This run uses the IHP SG13G2 PDK with a modified .lib file. The gates' delay, capacitance and power values were changed, so the results differ from those of the original IHP SG13G2. The other PDK files (.lef, .gds, wire RC) are unchanged.

==> config.mk <==
export PLATFORM = ihp-sg13g2
export DESIGN_NAME = hex_line_tx
export DESIGN_NICKNAME = d
export VERILOG_FILES = /design/src/rtl/hex_line_tx.sv
export SDC_FILE = /design/constraint.sdc
export NUM_CORES = 1
export LEC_CHECK = 0
export ABC_AREA = 1
export BUFFER_PORTS_ARGS = -buffer_cell sg13g2_buf_2
export CORE_MARGIN = 22
export CORE_UTILIZATION = 56
export CTS_CLUSTER_DIAMETER = 120
export DETAILED_ROUTE_END_ITERATION = 7
export LIB_FILES = /design/modified/sg13g2_stdcell_typ_1p20V_25C.lib
export PLACE_DENSITY = 0.8
export SLEW_MARGIN = 20
export SYNTH_ARGS = -nofsm -noshare
export SYNTH_HDL_FRONTEND = slang
export SYNTH_SLANG_ARGS = --single-unit
==> constraint.sdc <==
create_clock -name clk_i -period 1.3 [get_ports clk_i]
set_input_delay 0.13 -clock clk_i [delete_from_list [all_inputs] [get_ports clk_i]]
set_output_delay 0.13 -clock clk_i [all_outputs]
set_load 0.01 [all_outputs]
==> src/rtl/hex_line_tx.sv <==
// hex_line_tx: prints each accepted binary word as an ASCII hex line, MSB nibble first,
// optionally terminated by CR LF, into the usb_cdc IN byte stream.
// Ports: clk_i/rstn_i (clock, async active-low reset); word_i/word_valid_i/word_ready_o
// (word handshake, ready only while idle); in_data_o/in_valid_o/in_ready_i (byte stream).
// First byte is valid one cycle after accept; a line is WORD_NIBBLES + 2*CRLF bytes, and
// the output byte holds steady while in_ready_i is low.
module hex_line_tx #(
  parameter int WORD_NIBBLES = 8,
  parameter bit UPPERCASE    = 1'b1,
  parameter bit CRLF         = 1'b1
) (
  input  logic                      clk_i,
  input  logic                      rstn_i,
  input  logic [4*WORD_NIBBLES-1:0] word_i,
  input  logic                      word_valid_i,
  output logic                      word_ready_o,
  output logic [7:0]                in_data_o,
  output logic                      in_valid_o,
  input  logic                      in_ready_i
);

  // Index width kept at least 1 bit so a single-nibble build still has a legal vector.
  localparam int IW = (WORD_NIBBLES > 1) ? $clog2(WORD_NIBBLES) : 1;
  localparam logic [IW-1:0] TOP_IDX = IW'(WORD_NIBBLES - 1);

  typedef enum logic [1:0] {S_IDLE, S_HEX, S_CR, S_LF} state_t;

  state_t                    state_q, state_nxt;
  logic [4*WORD_NIBBLES-1:0] word_q, word_nxt;
  logic [IW-1:0]             idx_q, idx_nxt;
  logic [7:0]                data_nxt;
  logic                      valid_nxt;
  logic                      xfer;

  function automatic logic [7:0] hex_ascii(input logic [3:0] n);
    logic [7:0] a;
    if (n < 4'd10) a = 8'h30 + {4'h0, n};
    else           a = (UPPERCASE ? 8'h41 : 8'h61) + {4'h0, n} - 8'd10;
    return a;
  endfunction

  function automatic logic [3:0] nibble_at(input logic [4*WORD_NIBBLES-1:0] w,
                                           input logic [IW-1:0] idx);
    logic [3:0] n;
    n = 4'h0;
    for (int i = 0; i < WORD_NIBBLES; i++) begin
      if (idx == IW'(i)) n = w[4*i +: 4];
    end
    return n;
  endfunction

  assign xfer = in_valid_o & in_ready_i;

  // State and datapath registers.
  always_ff @(posedge clk_i or negedge rstn_i) begin
    if (!rstn_i) begin
      state_q    <= S_IDLE;
      word_q     <= '0;
      idx_q      <= '0;
      in_data_o  <= 8'h00;
      in_valid_o <= 1'b0;
    end else begin
      state_q    <= state_nxt;
      word_q     <= word_nxt;
      idx_q      <= idx_nxt;
      in_data_o  <= data_nxt;
      in_valid_o <= valid_nxt;
    end
  end

  // Next-state logic. Everything holds by default, which is what keeps the byte stable
  // across stalled cycles.
  always_comb begin
    state_nxt = state_q;
    word_nxt  = word_q;
    idx_nxt   = idx_q;
    data_nxt  = in_data_o;
    valid_nxt = in_valid_o;
    unique case (state_q)
      S_IDLE: begin
        valid_nxt = 1'b0;
        if (word_valid_i) begin
          // The first digit comes straight from word_i so it is valid one cycle after accept.
          word_nxt  = word_i;
          idx_nxt   = TOP_IDX;
          data_nxt  = hex_ascii(nibble_at(word_i, TOP_IDX));
          valid_nxt = 1'b1;
          state_nxt = S_HEX;
        end
      end
      S_HEX: begin
        if (xfer) begin
          if (idx_q != '0) begin
            idx_nxt  = idx_q - 1'b1;
            data_nxt = hex_ascii(nibble_at(word_q, idx_q - 1'b1));
          end else if (CRLF) begin
            data_nxt  = 8'h0D;
            state_nxt = S_CR;
          end else begin
            valid_nxt = 1'b0;
            state_nxt = S_IDLE;
          end
        end
      end
      S_CR: begin
        if (xfer) begin
          data_nxt  = 8'h0A;
          state_nxt = S_LF;
        end
      end
      S_LF: begin
        if (xfer) begin
          valid_nxt = 1'b0;
          state_nxt = S_IDLE;
        end
      end
      default: state_nxt = S_IDLE;
    endcase
  end

  // Outputs decoded from state.
  always_comb begin
    word_ready_o = (state_q == S_IDLE);
  end

endmodule

==> ihp-sg13g2_excerpts/config.mk <==
# Excerpt of ihp-sg13g2/config.mk
# The design's config.mk overrides what is set with ?=.
export DONT_USE_CELLS += \
sg13g2_lgcp_1 \
sg13g2_sighold \
sg13g2_slgcp_1 \
sg13g2_dfrbp_2
export MIN_ROUTING_LAYER    ?= Metal2
export MAX_ROUTING_LAYER    ?= Metal5
==> ihp-sg13g2_excerpts/tech.lef <==
# Excerpt of ihp-sg13g2/lef/sg13g2_tech.lef
LAYER Metal1
  TYPE ROUTING ;
  DIRECTION HORIZONTAL ;
  PITCH 0.42 ;
  WIDTH 0.16 ;
END Metal1
LAYER Metal2
  TYPE ROUTING ;
  DIRECTION VERTICAL ;
  PITCH 0.48 ;
  WIDTH 0.20 ;
END Metal2
LAYER Metal3
  TYPE ROUTING ;
  DIRECTION HORIZONTAL ;
  PITCH 0.42 ;
  WIDTH 0.20 ;
END Metal3
LAYER Metal4
  TYPE ROUTING ;
  DIRECTION VERTICAL ;
  PITCH 0.48 ;
  WIDTH 0.20 ;
END Metal4
LAYER Metal5
  TYPE ROUTING ;
  DIRECTION HORIZONTAL ;
  PITCH 0.42 ;
  WIDTH 0.20 ;
END Metal5
# Excerpt of ihp-sg13g2/lef/sg13g2_stdcell.lef
SITE CoreSite
  CLASS CORE ;
  SIZE 0.48 BY 3.78 ;
END CoreSite
==> ihp-sg13g2_excerpts/setRC.tcl <==
# Excerpt of ihp-sg13g2/setRC.tcl
# Resistance in kohm and capacitance in pF, per um of wire. Final timing uses extracted values instead.
set_layer_rc -layer Metal2 -resistance 2.53519E-03 -capacitance 1.69121E-04
set_layer_rc -layer Metal3 -resistance 1.54329E-03 -capacitance 1.82832E-04
set_layer_rc -layer Metal4 -resistance 6.31424E-04 -capacitance 1.66454E-04
set_layer_rc -layer Metal5 -resistance 6.84051E-04 -capacitance 8.57431E-05
set_wire_rc -signal -resistance 2.07259E-03 -capacitance 1.73072E-04
set_wire_rc -clock -resistance 2.48603E-03 -capacitance 1.44812E-04
==> ihp-sg13g2_excerpts/modified/cells.lib <==
/* modified .lib: these are not the original PDK's values */
/* Excerpt of the modified library that the flow read. It holds, for a selection of cell families,
   the type with the most total area after synthesis (run 1). It also covers part of the worst setup
   path after synthesis (run 1). Some of that path's arcs have their delay table, with only the
   index points near the path's slews and loads. The other tables are samples, cut to their first
   index points. Everything else is left out. */
/* /design/modified/sg13g2_stdcell_typ_1p20V_25C.lib (modified) */
library (sg13g2_stdcell_typ_1p20V_25C) {
  delay_model : table_lookup;
  capacitive_load_unit (1,pf);
  leakage_power_unit : "1pW";
  time_unit : "1ns";
  voltage_unit : "1V";
  input_threshold_pct_fall : 50;
  input_threshold_pct_rise : 50;
  nom_voltage : 1.2;
  output_threshold_pct_fall : 50;
  output_threshold_pct_rise : 50;
  slew_lower_threshold_pct_fall : 20;
  slew_lower_threshold_pct_rise : 20;
  slew_upper_threshold_pct_fall : 80;
  slew_upper_threshold_pct_rise : 80;
  power_lut_template (POWER_7x7ds1) {
    variable_1 : input_transition_time;
    variable_2 : total_output_net_capacitance;
  }
  lu_table_template (TIMING_DELAY_7x7ds1) {
    variable_1 : input_net_transition;
    variable_2 : total_output_net_capacitance;
  }
  power_lut_template (passive_POWER_7x1ds1) {
    variable_1 : input_transition_time;
  }
  cell (sg13g2_a21oi_1) {
    area : 9.072;
    cell_leakage_power : 65.2519;
    pin (Y) {
      direction : "output";
      function : "!((A1*A2)+B1)";
      internal_power () {
        related_pin : "B1";
        rise_power (POWER_7x7ds1) {
          index_1 ("0.0186, 0.0966");
          index_2 ("0.001, 0.0234, 0.039");
          values ( \
            "0.00262369, 0.00314717, 0.00309888", \
            "0.00255414, 0.00285601, 0.0029122" \
          );
        }
      }
    }
    pin (A1) {
      direction : "input";
      capacitance : 0.00235086;
      rise_capacitance : 0.00232902;
      fall_capacitance : 0.0023727;
    }
    pin (A2) {
      direction : "input";
      capacitance : 0.0023786;
      rise_capacitance : 0.00241474;
      fall_capacitance : 0.00234246;
    }
    pin (B1) {
      direction : "input";
      capacitance : 0.00224507;
      rise_capacitance : 0.00230006;
      fall_capacitance : 0.00219008;
    }
  }
  cell (sg13g2_a21oi_2) {
    area : 14.5152;
    pin (Y) {
      direction : "output";
      function : "!((A1*A2)+B1)";
      timing () {
        related_pin : "A1";
        timing_sense : negative_unate;
        timing_type : combinational;
        cell_fall (TIMING_DELAY_7x7ds1) {
          index_1 ("0.0186, 0.0966, 0.174");
          index_2 ("0.001, 0.0468");
          values ( \
            "0.0321241, 0.11893", \
            "0.0567143, 0.156337", \
            "0.0717921, 0.189115" \
          );
        }
      }
    }
    pin (A1) {
      direction : "input";
      capacitance : 0.00453417;
      rise_capacitance : 0.00449133;
      fall_capacitance : 0.00457701;
    }
    pin (A2) {
      direction : "input";
      capacitance : 0.00474262;
      rise_capacitance : 0.00481366;
      fall_capacitance : 0.00467158;
    }
    pin (B1) {
      direction : "input";
      capacitance : 0.00439929;
      rise_capacitance : 0.00450969;
      fall_capacitance : 0.00428888;
    }
  }
  cell (sg13g2_and2_1) {
    area : 9.072;
    cell_leakage_power : 63.3006;
    pin (X) {
      direction : "output";
      function : "(A*B)";
      timing () {
        related_pin : "A";
        timing_sense : positive_unate;
        timing_type : combinational;
        cell_fall (TIMING_DELAY_7x7ds1) {
          index_1 ("0.0186, 0.0966, 0.174");
          index_2 ("0.001, 0.0234");
          values ( \
            "0.0411578, 0.0819775", \
            "0.0656544, 0.107492", \
            "0.0809227, 0.12393" \
          );
        }
      }
    }
    pin (A) {
      direction : "input";
      capacitance : 0.00246628;
      rise_capacitance : 0.00246804;
      fall_capacitance : 0.00246452;
    }
    pin (B) {
      direction : "input";
      capacitance : 0.00246004;
      rise_capacitance : 0.00251181;
      fall_capacitance : 0.00240826;
    }
  }
  cell (sg13g2_buf_1) {
    area : 7.2576;
    cell_leakage_power : 57.3648;
    pin (X) {
      direction : "output";
      function : "A";
    }
    pin (A) {
      direction : "input";
      capacitance : 0.00169754;
      rise_capacitance : 0.00171955;
      fall_capacitance : 0.00167554;
    }
  }
  cell (sg13g2_buf_16) {
    area : 45.36;
    pin (X) {
      direction : "output";
      function : "A";
      timing () {
        related_pin : "A";
        timing_sense : positive_unate;
        timing_type : combinational;
        cell_fall (TIMING_DELAY_7x7ds1) {
          index_1 ("0.0186, 0.0966, 0.174");
          index_2 ("0.001, 0.3744");
          values ( \
            "0.0568106, 0.116604", \
            "0.0901413, 0.151099", \
            "0.112271, 0.175067" \
          );
        }
      }
    }
    pin (A) {
      direction : "input";
      capacitance : 0.0127874;
      rise_capacitance : 0.0130018;
      fall_capacitance : 0.012573;
    }
  }
  cell (sg13g2_dfrbpq_1) {
    area : 48.9888;
    cell_leakage_power : 357.361;
    pin (Q) {
      direction : "output";
      function : "IQ";
      timing () {
        related_pin : "CLK";
        timing_sense : non_unate;
        timing_type : rising_edge;
        cell_fall (TIMING_DELAY_7x7ds1) {
          index_1 ("0.0186, 0.0966");
          index_2 ("0.001, 0.0234, 0.039");
          values ( \
            "0.151199, 0.204936, 0.238856", \
            "0.188056, 0.241916, 0.275971" \
          );
        }
      }
    }
    pin (CLK) {
      direction : "input";
      capacitance : 0.00191108;
      rise_capacitance : 0.00204885;
      fall_capacitance : 0.00175034;
      internal_power () {
        rise_power (passive_POWER_7x1ds1) {
          index_1 ("0.0186, 0.0966, 0.174");
          values ( \
            "0.0222041, 0.0214276, 0.0214807" \
          );
        }
      }
    }
    pin (D) {
      direction : "input";
      capacitance : 0.000979538;
      rise_capacitance : 0.000972576;
      fall_capacitance : 0.000986507;
    }
    pin (RESET_B) {
      direction : "input";
      capacitance : 0.0035098;
      rise_capacitance : 0.00351665;
      fall_capacitance : 0.00350408;
    }
    ff (IQ,IQN) {
      clear : "RESET_B'";
      clocked_on : "CLK";
      next_state : "D";
    }
  }
  cell (sg13g2_inv_1) {
    area : 5.4432;
    cell_leakage_power : 39.692;
    pin (Y) {
      direction : "output";
      function : "!(A)";
      timing () {
        related_pin : "A";
        timing_sense : negative_unate;
        timing_type : combinational;
        cell_rise (TIMING_DELAY_7x7ds1) {
          index_1 ("0.0186, 0.0966");
          index_2 ("0.001, 0.0234");
          values ( \
            "0.0195365, 0.0806521", \
            "0.0378417, 0.12101" \
          );
        }
      }
    }
    pin (A) {
      direction : "input";
      capacitance : 0.00246601;
      rise_capacitance : 0.00251051;
      fall_capacitance : 0.00242151;
    }
  }
  cell (sg13g2_mux2_1) {
    area : 18.144;
    cell_leakage_power : 150.267;
    pin (X) {
      direction : "output";
      function : "(!S*A0)+(S*A1)";
      timing () {
        related_pin : "A0";
        timing_sense : positive_unate;
        timing_type : combinational;
        cell_rise (TIMING_DELAY_7x7ds1) {
          index_1 ("0.0186, 0.0966, 0.174");
          index_2 ("0.001, 0.0234, 0.039");
          values ( \
            "0.0552114, 0.104564, 0.135585", \
            "0.0800298, 0.129615, 0.160704", \
            "0.0969185, 0.147128, 0.178316" \
          );
        }
      }
    }
    pin (A0) {
      direction : "input";
      capacitance : 0.00222444;
      rise_capacitance : 0.00225841;
      fall_capacitance : 0.00219046;
    }
    pin (A1) {
      direction : "input";
      capacitance : 0.00230769;
      rise_capacitance : 0.00234152;
      fall_capacitance : 0.00227386;
    }
    pin (S) {
      direction : "input";
      capacitance : 0.00404025;
      rise_capacitance : 0.00407727;
      fall_capacitance : 0.00400322;
    }
  }
  cell (sg13g2_nand2_2) {
    area : 10.8864;
    cell_leakage_power : 93.1451;
    pin (Y) {
      direction : "output";
      function : "!(A*B)";
      timing () {
        related_pin : "A";
        timing_sense : negative_unate;
        timing_type : combinational;
        cell_fall (TIMING_DELAY_7x7ds1) {
          index_1 ("0.0186, 0.0966");
          index_2 ("0.001, 0.0468");
          values ( \
            "0.0330332, 0.1529", \
            "0.0579104, 0.202163" \
          );
        }
      }
    }
    pin (A) {
      direction : "input";
      capacitance : 0.00475288;
      rise_capacitance : 0.00483159;
      fall_capacitance : 0.00467418;
    }
    pin (B) {
      direction : "input";
      capacitance : 0.00485616;
      rise_capacitance : 0.00505946;
      fall_capacitance : 0.00465286;
    }
  }
  cell (sg13g2_nor2_1) {
    area : 7.2576;
    cell_leakage_power : 29.8525;
    pin (Y) {
      direction : "output";
      function : "!(A+B)";
      internal_power () {
        related_pin : "B";
        rise_power (POWER_7x7ds1) {
          index_1 ("0.0186, 0.0966");
          index_2 ("0.001, 0.0234, 0.039");
          values ( \
            "0.00410083, 0.00486785, 0.00487245", \
            "0.00394768, 0.00440284, 0.00446804" \
          );
        }
      }
    }
    pin (A) {
      direction : "input";
      capacitance : 0.00310149;
      rise_capacitance : 0.00307242;
      fall_capacitance : 0.00313056;
    }
    pin (B) {
      direction : "input";
      capacitance : 0.00297744;
      rise_capacitance : 0.00305263;
      fall_capacitance : 0.00290225;
    }
  }
  cell (sg13g2_nor2b_2) {
    area : 12.7008;
    pin (Y) {
      direction : "output";
      function : "!(A+!B_N)";
      timing () {
        related_pin : "A";
        timing_sense : negative_unate;
        timing_type : combinational;
        cell_fall (TIMING_DELAY_7x7ds1) {
          index_1 ("0.0186, 0.0966");
          index_2 ("0.001, 0.0468, 0.078");
          values ( \
            "0.0188491, 0.0716392, 0.105554", \
            "0.0369378, 0.115067, 0.15174" \
          );
        }
      }
    }
    pin (A) {
      direction : "input";
      capacitance : 0.00578508;
      rise_capacitance : 0.00594454;
      fall_capacitance : 0.00562564;
    }
    pin (B_N) {
      direction : "input";
      capacitance : 0.00273408;
      rise_capacitance : 0.00277952;
      fall_capacitance : 0.00268864;
    }
  }
  cell (sg13g2_o21ai_1) {
    area : 9.072;
    cell_leakage_power : 96.2464;
    pin (Y) {
      direction : "output";
      function : "!((A1+A2)*B1)";
      timing () {
        related_pin : "A2";
        timing_sense : negative_unate;
        timing_type : combinational;
        cell_rise (TIMING_DELAY_7x7ds1) {
          index_1 ("0.0186, 0.0966");
          index_2 ("0.001, 0.0234");
          values ( \
            "0.0538051, 0.199055", \
            "0.0808656, 0.231833" \
          );
        }
      }
    }
    pin (A1) {
      direction : "input";
      capacitance : 0.00242752;
      rise_capacitance : 0.00249421;
      fall_capacitance : 0.00236082;
    }
    pin (A2) {
      direction : "input";
      capacitance : 0.00240523;
      rise_capacitance : 0.00253983;
      fall_capacitance : 0.00227064;
    }
    pin (B1) {
      direction : "input";
      capacitance : 0.00231093;
      rise_capacitance : 0.00237573;
      fall_capacitance : 0.00224614;
    }
  }
  cell (sg13g2_tielo) {
    area : 7.2576;
    cell_leakage_power : 40.4936;
    pin (L_LO) {
      direction : "output";
      function : "0";
    }
  }
  cell (sg13g2_xnor2_1) {
    area : 14.5152;
    cell_leakage_power : 95.4358;
    pin (Y) {
      direction : "output";
      function : "!(A^B)";
      timing () {
        related_pin : "A";
        timing_sense : non_unate;
        timing_type : combinational;
        cell_rise (TIMING_DELAY_7x7ds1) {
          index_1 ("0.0186, 0.0966, 0.174");
          index_2 ("0.001, 0.0234, 0.039");
          values ( \
            "0.0446048, 0.15286, 0.226605", \
            "0.067189, 0.179238, 0.253281", \
            "0.0812187, 0.202021, 0.276703" \
          );
        }
      }
    }
    pin (A) {
      direction : "input";
      capacitance : 0.00489096;
      rise_capacitance : 0.00491983;
      fall_capacitance : 0.00486208;
    }
    pin (B) {
      direction : "input";
      capacitance : 0.00442683;
      rise_capacitance : 0.00444536;
      fall_capacitance : 0.0044083;
    }
  }
}
(results with the modified .lib)
After elaboration in Yosys (flattened, before gate mapping):

Index checks and enable logic that the tools add are counted.

* output and inout bits: 10
* input port bits: 36
* logic and storage cells: 73
* bits in registers: 46

* bitwise operators: 1
* reduce and logical (&&, ||, !) cells: 11
* add/subtract/negate cells: 7
* eq/ne operators: 16
* order comparisons: 2
* muxes and demuxes: 31

Operators by type and width (count)
* 8-bit two-way mux: 6
* 4-bit two-way mux: 11
* 8-bit one-hot mux with 3 select lines: 1
* 7-bit by 4-bit adder with 8-bit output, first input constant: 2
* 8-bit by 4-bit subtractor with 8-bit output, second input constant: 2
* 6-bit by 4-bit adder with 7-bit output, first input constant: 2
* 3-bit == test, second input constant: 4
* 2-bit != test, second input constant: 6
* 2-bit two-way mux: 5
* 3-bit two-way mux: 3
* 4-bit < comparator, second input constant: 2
* 2-bit one-hot mux with 4 select lines: 1
* 4-bit AND reduction: 2
* 3-bit by 2-bit == test with 1-bit output, second input constant: 2
* 3-bit one-hot mux with 2 select lines: 1
* 3-bit nonzero test: 2
* 5-bit AND reduction: 1
* 2-bit == test, second input constant: 2
* 2-bit AND reduction: 2
* 2-bit nonzero test: 2
* 3-bit by 1-bit == test with 1-bit output, second input constant: 1
* 3-bit logical NOT: 1
* 3-bit by 1-bit subtractor with 3-bit output, second input constant: 1
* 2-bit by 1-bit == test with 1-bit output, second input constant: 1
* 4 further kinds: 5

Logic depth before layout (Yosys ltp):

Gate-level depths: netlist (run 1).

* depth after elaboration: 19
* mapped depth: 12
* gate-level depth less buffers: 11

Worst setup path after synthesis (run 1):

No wires, ideal clock.

* path type: reg2reg
* from: reg idx_q[0]
* to: reg in_data_o[0]
* setup slack: 0.321 ns
* setup time: 0.115 ns
* data arrival time: 0.863 ns
* buffers on the path: 1
* required time: 1.185 ns
* stages on the path, launching flop included: 13
* clock period less this slack: 0.979 ns
* path through: dfrbpq_1 -> buf_16 -> nor2_2 -> nand2_2 -> nor2_1 -> nor2_1 -> and2_1 -> nand2_2 -> nor2_2 -> o21ai_1 -> a21oi_2 -> nor2b_2 -> nor2b_2

* longest elaborated chain between the ends: 19
* elaborated cells between the ends (all ways): 29
* classes of those cells: 4 x add/sub; 1 x order compare; 7 x eq/ne; 15 x mux; 2 x reduce/logical

Ends and longest elaborated chain
* from (decl): RTL line 30 `logic [IW-1:0] idx_q, idx_nxt;`
* from (signal assigned): RTL line 65 `idx_q <= idx_nxt;`
* 3-bit by 1-bit subtractor with 3-bit output: RTL line 95 `data_nxt = hex_ascii(nibble_at(word_q, idx_q - 1'b1));`
* 3-bit logical NOT: RTL line 47 `if (idx == IW'(i)) n = w[4*i +: 4];`
* 4-bit two-way mux (8 in a row): RTL line 47
* 4-bit two-way mux: RTL line 93 `if (idx_q != '0) begin`
* 4-bit two-way mux: RTL line 92 `if (xfer) begin`
* 4-bit two-way mux: RTL line 79 `unique case (state_q)`
* 7-bit by 4-bit adder with 8-bit output: RTL line 38 `else a = (UPPERCASE ? 8'h41 : 8'h61) + {4'h0, n} - 8'd10;`
* 8-bit by 4-bit subtractor with 8-bit output: RTL line 38
* 8-bit two-way mux: RTL line 37 `if (n < 4'd10) a = 8'h30 + {4'h0, n};`
* 8-bit two-way mux (*): RTL line 93
* 8-bit two-way mux (*): RTL line 92
* 8-bit one-hot mux with 3 select lines (*): RTL line 79
* to (signal assigned): RTL line 66 `in_data_o <= data_nxt;`
* to (decl): RTL line 17 `output logic [7:0] in_data_o,`

Mark *: on every way between the ends. The rest lies on a longest branch, timed or not. The select of a mux whose other input is x is not followed.
A chain may end at the register's enable or synchronous reset.

Worst setup path after layout (run 1):

* from: reg idx_q[2]
* to: reg in_data_o[3]

The elaborated chain is that of the path after synthesis.

Use of the excerpt's cells after synthesis (run 1):

Instances and area
* dfrbpq_1: count 44, area 2155.5 um2
* nor2_1: count 72, area 522.5 um2
* a21oi_1: count 40, area 362.9 um2
* inv_1: count 48, area 261.3 um2
* nand2_2: count 9, area 98.0 um2
* o21ai_1: count 10, area 90.7 um2
* and2_1: count 8, area 72.6 um2
* buf_1: count 10, area 72.6 um2
* buf_16: count 1, area 45.4 um2
* mux2_1: count 2, area 36.3 um2
* a21oi_2: count 2, area 29.0 um2
* nor2b_2: count 2, area 25.4 um2
* xnor2_1: count 1, area 14.5 um2
* tielo: count 1, area 7.3 um2
* other types (15): count 56, area 551.4 um2
* all cells: count 306, area 4345.3 um2

Slew, load and delay along the worst setup path after synthesis (run 1):

No wires, ideal clock.

* path type: reg2reg
* clock arrival at the launching flip-flop: 0.0000 ns

Arcs
* dfrbpq_1: pins CLK->Q, edge in and out rise->fall, slew at the input 0.0000 ns, fanout 1, load capacitance 0.0126 pF, arc delay 0.1702 ns, arrival at the output 0.1702 ns
* buf_16: pins A->X, edge in and out fall->fall, slew at the input 0.0467 ns, fanout 7, load capacitance 0.0269 pF, arc delay 0.0730 ns, arrival at the output 0.2432 ns
* nor2_2: pins B->Y, edge in and out fall->rise, slew at the input 0.0198 ns, fanout 4, load capacitance 0.0145 pF, arc delay 0.0682 ns, arrival at the output 0.3113 ns
* nand2_2: pins A->Y, edge in and out rise->fall, slew at the input 0.0755 ns, fanout 6, load capacitance 0.0190 pF, arc delay 0.1053 ns, arrival at the output 0.4166 ns
* nor2_1: pins B->Y, edge in and out fall->rise, slew at the input 0.0899 ns, fanout 1, load capacitance 0.0031 pF, arc delay 0.0655 ns, arrival at the output 0.4820 ns
* nor2_1: pins A->Y, edge in and out rise->fall, slew at the input 0.0546 ns, fanout 1, load capacitance 0.0025 pF, arc delay 0.0388 ns, arrival at the output 0.5208 ns
* and2_1: pins A->X, edge in and out fall->fall, slew at the input 0.0244 ns, fanout 2, load capacitance 0.0071 pF, arc delay 0.0540 ns, arrival at the output 0.5748 ns
* nand2_2: pins B->Y, edge in and out fall->rise, slew at the input 0.0242 ns, fanout 3, load capacitance 0.0108 pF, arc delay 0.0484 ns, arrival at the output 0.6232 ns
* nor2_2: pins B->Y, edge in and out rise->fall, slew at the input 0.0429 ns, fanout 2, load capacitance 0.0052 pF, arc delay 0.0301 ns, arrival at the output 0.6534 ns
* o21ai_1: pins A2->Y, edge in and out fall->rise, slew at the input 0.0202 ns, fanout 1, load capacitance 0.0045 pF, arc delay 0.0770 ns, arrival at the output 0.7304 ns
* a21oi_2: pins A1->Y, edge in and out rise->fall, slew at the input 0.0753 ns, fanout 1, load capacitance 0.0056 pF, arc delay 0.0597 ns, arrival at the output 0.7901 ns
* nor2b_2: pins A->Y, edge in and out fall->rise, slew at the input 0.0409 ns, fanout 1, load capacitance 0.0059 pF, arc delay 0.0487 ns, arrival at the output 0.8388 ns
* nor2b_2: pins A->Y, edge in and out rise->fall, slew at the input 0.0437 ns, fanout 1, load capacitance 0.0010 pF, arc delay 0.0247 ns, arrival at the output 0.8634 ns

* data arrival time: 0.8634 ns
* required time: 1.1849 ns
* setup slack: 0.3215 ns

(results with the modified .lib)
==> run metrics, run 1 <==
setup tns final 0 ns; register area share after synthesis 49.6%; Leak ~130 nW; Worst R2R End in_data_o[3]; max-fanout violation count 0; Metal4 Wirelength 91 um; Die ar. 17,400 um^2; RePlAce Congestion ~0.5; Area Growth Syn to Fin 12.8%; final wirelength 7720 um; f_max 0.847 GHz; clock latency on the worst-skew pair 0.19 ns; ys flop type dfrbpq_1; DRT Metal2 WL 4340 um; io pins 46; share of the synthesized area in the top cell type 49.6%; Synth Area per Inst 14.2 um^2; TritonCTS clock tree done; number of core rows 23; GRT Total Usage 6.15%; H-tree levels 3; Worst-Margin Slew 0.239 ns; RSZ-0062 raised after global routing false; Cells on Worst Hold Path 2; vias in the first global route a little over 2,000; CP Data Arrival Time 1.25 ns; number of max-cap violations 0; Synth warnings 1; critical path capture point type register; Post-Syn Instances approximately 300; reg2reg path depth 9; DR DRC count 0; Max FO, Critical Path 8; grt total ovfl 0; Hold EP word_q[18]; Placed Instances 357; first-pass GRT wire length 12,100 um; startpoint types register; DRT Pass-1 Iters 4; R2R Path Start idx_q[2]; Initial Util between 50 and 60%; top-count cell post-synth nor2_1; Sink Count 44; n_diodes 0; Well-Tap Cells 0; total CTS buffers 9; flops & latches, synth 44; Syn Std Cell Area 4350 um^2; via count 2,017; cell taking the most area after synthesis dfrbpq_1; Die Ht 132 um; Worst-path clk slew 0.04 ns; status finished, final reports clean; critical path class reg -> reg; Final min period 1.18 ns; fillers 413; worst endpoint required time 1.37 ns; hold_sp word_i[18]; maximum root-to-sink buffer count 2; fin cells 370; Tcrit/Tclk final 90.8%; share of cells above drive strength 1 approximately a fifth; Slew Limit Headroom 90.5%; Routed WL per cell 20.9 um; initial antenna violation count 0; library cells used by synthesis 29; cts hold-fix bufs 0; Reg2Reg Setup Slack 0.12 ns; pwr dens 817 nW/um^2; Placed Area 4730 um^2; Die W 132 um; sequential cell area 2160 um^2; Peak VDD IR between 0.01 and 0.015 V; Post-DRT Antenna Nets 0; area of the multi-input gates 1750 um^2; HPWL after DPL 6270 um; ranking of synthesized cells by area dfrbpq_1 (50%), nor2_1 (12%), a21oi_1 (8.4%), inv_1 (6.0%), nor3_1 (4.2%); clk root buf buf_4; final core occ between 60 and 70%; setup bufs post-CTS 0; synth cell count leaders nor2_1 (72), inv_1 (48), dfrbpq_1 (44); Metal3 wire length 3290 um; CTS resizes 0; Final Hold Fails 0; Layout Skew 0.0110 ns; drt initial violations 98; core area 7640 um^2; # setup viols final 0; NumNets Final ~400; post-route design area 4900 um^2; Hold Path Class in -> reg; Final Max Tran Viols 0; Synthesized Nets 342; vias per cell 5.45; number of port buffers 44; pin count of the biggest net entering global routing 9
## routing by layer
metal   global-route usage (%)  vias up  part of all wire [%]
Metal3                    9.18       19                    43
Metal1                       -     1125                     -
Metal4                       0        0                   1.2
Metal2                    16.3      873                    56
Metal5                       0        -                     0
## where the power goes
group	switching [mW]	internal [mW]
sequential	0	3.33
combinational	0.0292	0.0390
clock	0.239	0.362
total	0.268	3.74
## how the worst max path moves through the flow
stage	start	endpoint	slack (ns)	cells past startpoint
floorplan	idx_q[0]	in_data_o[0]	0.32	12
global placement	idx_q[2]	in_data_o[3]	0.18	9
detailed placement	idx_q[2]	in_data_o[0]	0.15	10
CTS	idx_q[2]	in_data_o[0]	0.14	10
global route	state_q[1]	word_q[20]	0.02	8
finish	idx_q[2]	in_data_o[3]	0.12	9
## critical path, stage by stage (launching register included)
cell and delay, ns:
dfrbpq_1 0.24, buf_1 0.16, nor3_1 0.07, nor2_1 0.11, nand2_1 0.11, nor2_2 0.08
nand2_2 0.09, nor2_1 0.06, o21ai_1 0.08, a22oi_1 0.06
## cells by family (layout without fill, tap and decap cells)
group,after synthesis,in the layout,synth area share (%)
flip-flops,44,44,49.6
buffers and inverters,63,127,10.0
AND/OR/NAND/NOR,136,136,26.0
other,1,1,0.167
multiplexers,2,2,0.835
AO/OA/AOI/OAI,59,59,13.1
XOR/XNOR,1,1,0.334
## cell type report
type / count / area share [%]
Inverter: 50 / 5.70
Clock buffer: 13 / 3.41
Multi-Input combinational cell: 198 / 35.7
Timing Repair Buffer: 64 / 11.1
Sequential cell: 44 / 44.0
Tie cell: 1 / 0.148
## cell usage in the layout (no fill, tap or decap), types with 2 or more instances in the layout
| cell | n |
|---|---|
| dfrbpq_1 | 44 |
| and2_1 | 8 |
| buf_1 | 20 |
| inv_1 | 48 |
| nand3_1 | 2 |
| nand2_1 | 11 |
| a21oi_2 | 2 |
| a22oi_1 | 4 |
| buf_2 | 48 |
| a21oi_1 | 40 |
| mux2_1 | 2 |
| nor3_1 | 20 |
| nor2b_1 | 2 |
| nor2_2 | 7 |
| buf_4 | 9 |
| nor2_1 | 72 |
| nor2b_2 | 2 |
| o21ai_1 | 10 |
| a221oi_1 | 2 |
| nand2_2 | 9 |
## state kept, by name, summed over array words and instances, names as in the netlist
| name | count |
|---|---|
| idx_q | 3 |
| in_data_o | 6 |
| in_valid_o | 1 |
| state_q | 2 |
| word_q | 32 |
## stage by stage
stage          total power [mW]  setup slack, ns  hold slack, ns
2_1_floorplan              3.38            0.321           0.225
3_3_place_gp               3.43            0.175           0.262
3_5_place_dp               3.43            0.148           0.267
4_1_cts                    4.02            0.137          0.0885
5_1_grt                    4.06           0.0186          0.0914
6_report                   4.00            0.119          0.0942
Power figures use the tool's default switching activity.
==> run 2, diff against run 1 <==
clock period = 1.15 ns   (was 1.3 ns; I/O delays follow)
(results with the modified .lib)
==> run metrics, run 2 (same netlist as run 1, synthesis figures left out) <==
Worst-path clk slew around 0.030 ns; Tcrit/Tclk final 98.8%; clock share of power 14.7%; Reg power frac between 80% and 90%; combinational power share under 10%; critical path class reg -> reg; Net Sw Frac 6.43%; Area Growth Syn to Fin 18.7%; vias in the first global route approximately 2,100; io pins 46; startpoint types register; Leak 117 nW; NetSw 0.290 mW; Layout Skew about 0.0026 ns; initial antenna violation count 0; # setup viols final 0; final wirelength a little over 8000 um; Die ar. 17,400 um^2; pwr dens 876 nW/um^2; clk root buf buf_4; setup tns final 0 ns; Die Ht 132 um; Peak VDD IR 0.00953 V; hold_sp word_i[9]; NumNets Final roughly 420; Routed WL per cell 20.9 um; number of port buffers 44; pin count of the biggest net entering global routing 9; DR DRC count 0; reg2reg path depth 11; Final Max Tran Viols 0; Hold Path Class in -> reg; TritonCTS clock tree done; Metal4 Wirelength 391 um; Worst-Margin Slew 0.210 ns; Largest regs word_q x32, in_data_o x6, idx_q x3; DRT Metal2 WL 4500 um; share of cells above drive strength 1 a little over a quarter; Metal3 wire length 3230 um; n_diodes 0; Initial Util between 50 and 60%; Hold EP word_q[9]; status finished, final reports clean; fillers 395; Final Hold Fails 0; RePlAce Congestion ~0.51; GRT Total Usage 6.25%; critical path capture point type register; Post-DRT Antenna Nets 0; grt total ovfl 0; number of core rows 23; most frequent cells in the layout nor2_1 (68), buf_2 (52), inv_1 (47); Largest register FFs 32; CP Data Arrival Time ~1.2 ns; Final min period 1.14 ns; worst endpoint required time 1.22 ns; Int Power 4.23 mW; total CTS buffers 9; HPWL after DPL about 6500 um; DRT Pass-1 Iters 4; Reg2Reg Setup Slack 0.01 ns; via count about 2,100; Sink Count 44; drt initial violations 135; Die W 132 um; Max FO, Critical Path 5; maximum root-to-sink buffer count 2; H-tree levels 3; clock latency on the worst-skew pair roughly 0.18 ns; vias per cell around 5.5; Tot Pwr 4.52 mW; CP startpoint idx_q[0]; Well-Tap Cells 0; Worst R2R End in_data_o[0]; Reg with most FFs word_q; max-fanout violation count 0; core area 7640 um^2; Cells on Worst Hold Path 3; R2R Path Start idx_q[0]; commonest non-fill, non-tap cell in the layout nor2_1; Slew Limit Headroom 91.6%; first-pass GRT wire length 12,300 um; f_max 0.880 GHz; number of max-cap violations 0
==> run 2: power by group through the flow <==
stage	Combinational (mW)	Clock, mW	Sequential [mW]
6_report	0.0791	0.665	3.77
5_1_grt	0.0855	0.732	3.77
4_1_cts	0.0789	0.683	3.77
3_5_place_dp	0.0786	0	3.80
3_3_place_gp	0.0777	0	3.80
2_1_floorplan	0.0110	0	3.81
==> run 2: worst max path at each step <==
| stage | endpoint | slack (ns) | depth (start not counted) |
|---|---|---|---|
| after floorplan | in_data_o[0] | 0.17 | 12 |
| after global placement | in_data_o[0] | 0.04 | 11 |
| after detailed placement | in_data_o[2] | -0.03 | 9 |
| after CTS | in_data_o[0] | 0.02 | 11 |
| after global routing | in_data_o[2] | -0.04 | 10 |
| final | in_data_o[0] | 0.01 | 11 |
==> run 2: final cells by class <==
| cell class | count | area, um^2 | share of cell area [%] |
|---|---|---|---|
| Clock buffer | 13 | 167 | 3.24 |
| Timing Repair Buffer | 84 | 729 | 14.1 |
| Sequential cell | 44 | 2160 | 41.9 |
| Multi-Input combinational cell | 198 | 1810 | 35.1 |
| Inverter | 50 | 281 | 5.45 |
| Tie cell | 1 | 7.26 | 0.141 |
==> run 2: layer usage <==
| metal | up-vias | part of all wire, % | track usage (%) |
|---|---|---|---|
| Metal1 | 1164 | - | - |
| Metal2 | 904 | 55 | 17.0 |
| Metal3 | 66 | 40 | 9.04 |
| Metal4 | 2 | 4.8 | 0 |
| Metal5 | - | 0.23 | 0 |
==> run 2: what timing repair did <==
action	4_1_cts	5_1_grt
pin swaps	1	10
hold buffers	0	0
setup buffers	3	9
gates resized for setup	4	18
endpoints found under the hold margin	0	0
endpoints found under the setup margin	4	9
==> run 2: worst max-delay path, stage by stage (launching register included) <==
cell,delay (ns)
dfrbpq_2,0.22
buf_1,0.10
nand3_1,0.14
nor2_1,0.10
nor2_1,0.06
nand2_2,0.05
nor2_2,0.05
nor2_2,0.09
a21oi_2,0.07
a21oi_2,0.07
nor2b_2,0.04
nor2b_2,0.04
==> run 2: metrics by stage <==
stage	instances	cell area (um^2)	hold WS [ns]	utilization, %	setup slack (ns)
after global routing	390	5160	0.0705	67.5	-0.0448
after CTS	382	5010	0.0785	65.6	0.0191
final	390	5160	0.0842	67.5	0.0141
after global placement	366	4810	0.265	62.9	0.0358
after detailed placement	366	4810	0.266	62.9	-0.0324
after floorplan	306	4350	0.210	-	0.171
==> run 3, diff against run 2 <==
PLACE_DENSITY = not set   (was 0.8)
PLACE_DENSITY_LB_ADDON = 0.05   (was not set)
(results with the modified .lib)
==> run metrics, run 3 (same netlist as run 1, synthesis figures left out) <==
Placed Instances 362; n_diodes 0; worst endpoint required time 1.23 ns; vias per cell around 5.4; combinational power share 1.8%; # setup viols final 0; Peak VDD IR 0.0107 V; Well-Tap Cells 0; Tcrit/Tclk final 96.4%; Area Growth Syn to Fin 17.1%; most frequent cells in the layout nor2_1 (64), buf_2 (55), inv_1 (48); Largest regs word_q x32, in_data_o x6, idx_q x3; Int Power 4.23 mW; startpoint types register; initial antenna violation count 0; WHS 0.0780 ns; core area 7640 um^2; Worst-path clk slew 0.04 ns; Reg power frac a little over four fifths; Final Max Tran Viols 0; total CTS buffers 9; status finished, final reports clean; Die ar. 17,400 um^2; maximum root-to-sink buffer count 2; pin count of the biggest net entering global routing 9; GRT Total Usage 6.59%; Largest register FFs 32; NumNets Final 416; Leak 121 nW; via count 2,057; drt initial violations about 140; CP Data Arrival Time between 1 and 1.5 ns; pwr dens 890 nW/um^2; clock share of power 15.0%; H-tree levels 3; Reg with most FFs word_q; commonest non-fill, non-tap cell in the layout nor2_1; vias in the first global route 2,158; share of cells above drive strength 1 27.5%; io pins 46; number of core rows 23; critical path capture point type register; Die Ht between 100 and 150 um; NetSw slightly above 0.3 mW; Tot Pwr 4.53 mW; Placed Area about 4800 um^2; post-route design area slightly above 5000 um^2; number of port buffers 44; Die W 132 um; Final Hold Fails 0; HPWL after DPL 6500 um; number of max-cap violations 0; DR DRC count 0; Post-DRT Antenna Nets 0; Hold Path Class in -> reg; Routed WL per cell 21.5 um; clk root buf buf_4; setup tns final 0 ns; grt total ovfl 0; RePlAce Congestion 0.494; critical path class reg -> reg; Max FO, Critical Path 7; Sink Count 44; first-pass GRT wire length 12,900 um; f_max 0.902 GHz; final wirelength 8200 um; TritonCTS clock tree done; RSZ-0062 raised after global routing true; Slew Limit Headroom 91.7%; fin cells approximately 380; clock latency on the worst-skew pair 0.19 ns; Initial Util between 50 and 60%; DRT Pass-1 Iters 4; Net Sw Frac under 10%; setup slack after placement -0.00616 ns; final core occ 66.6%; Layout Skew ~0.0063 ns; max-fanout violation count 0; reg2reg path depth 11; final worst slack 0.0417 ns; Worst-Margin Slew 0.207 ns; Final min period about 1.1 ns; Cells on Worst Hold Path 3
==> run 3: cell count changes in the layout (fill, tap and decap cells not counted), moves of 2 or more <==
cell and change:
buf_1 -10, nor2_1 -4, nor2_2 +4, buf_2 +3
nand2_1 +2, nand2_2 -2
==> run 3: routing by layer <==
metal,track usage [%],up-vias,routed length [um]
Metal2,16.2,855,4460
Metal3,10.6,54,3460
Metal1,-,1146,-
Metal4,0.215,2,253
Metal5,0,-,28
==> run 3: final cells by class <==
| type | instances | area (um^2) |
|---|---|---|
| Clock buffer | 13 | 167 |
| Sequential cell | 44 | 2160 |
| Timing Repair Buffer | 76 | 660 |
| Inverter | 50 | 279 |
| Tie cell | 1 | 7.26 |
| Fill cell | 411 | 2550 |
| Multi-Input combinational cell | 198 | 1810 |
==> run 3: worst max-delay path, stage by stage, from the launching register on <==
cell	delay [ns]
dfrbpq_2	0.22
inv_2	0.05
nand2_2	0.12
nor3_1	0.15
nor2_2	0.08
and2_1	0.06
nand2_2	0.04
nor2_2	0.04
o21ai_1	0.10
a21oi_2	0.07
nor2b_2	0.05
nor2b_2	0.03
==> run 3: path summary, 6_finish.rpt <==
kind	startpoint	to	slack (ns)
max in group asynchronous	rstn_i	idx_q[2]	0.68
worst max register to register	idx_q[0]	in_data_o[0]	0.04
worst max-delay path	idx_q[0]	in_data_o[0]	0.04
worst min register to register	word_q[14]	word_q[14]	0.28
worst min-delay path	word_i[10]	word_q[10]	0.08
min in group asynchronous	rstn_i	word_q[27]	0.12
==> run 3: repair_timing <==
action / 4_1_cts / 5_1_grt
setup endpoints to repair: 3 / 12
resized for setup: 2 / 22
hold buffers: 0 / 0
pin swaps: 2 / 10
hold endpoints to repair: 0 / 0
setup buffers: 4 / 3
==> run 3: power groups by stage <==
stage | sequential [mW] | clock (mW) | combinational, mW
2_1_floorplan | 3.81 | 0 | 0.0110
3_3_place_gp | 3.80 | 0 | 0.0782
3_5_place_dp | 3.80 | 0 | 0.0795
4_1_cts | 3.77 | 0.699 | 0.0799
5_1_grt | 3.77 | 0.744 | 0.0867
6_report | 3.77 | 0.678 | 0.0801
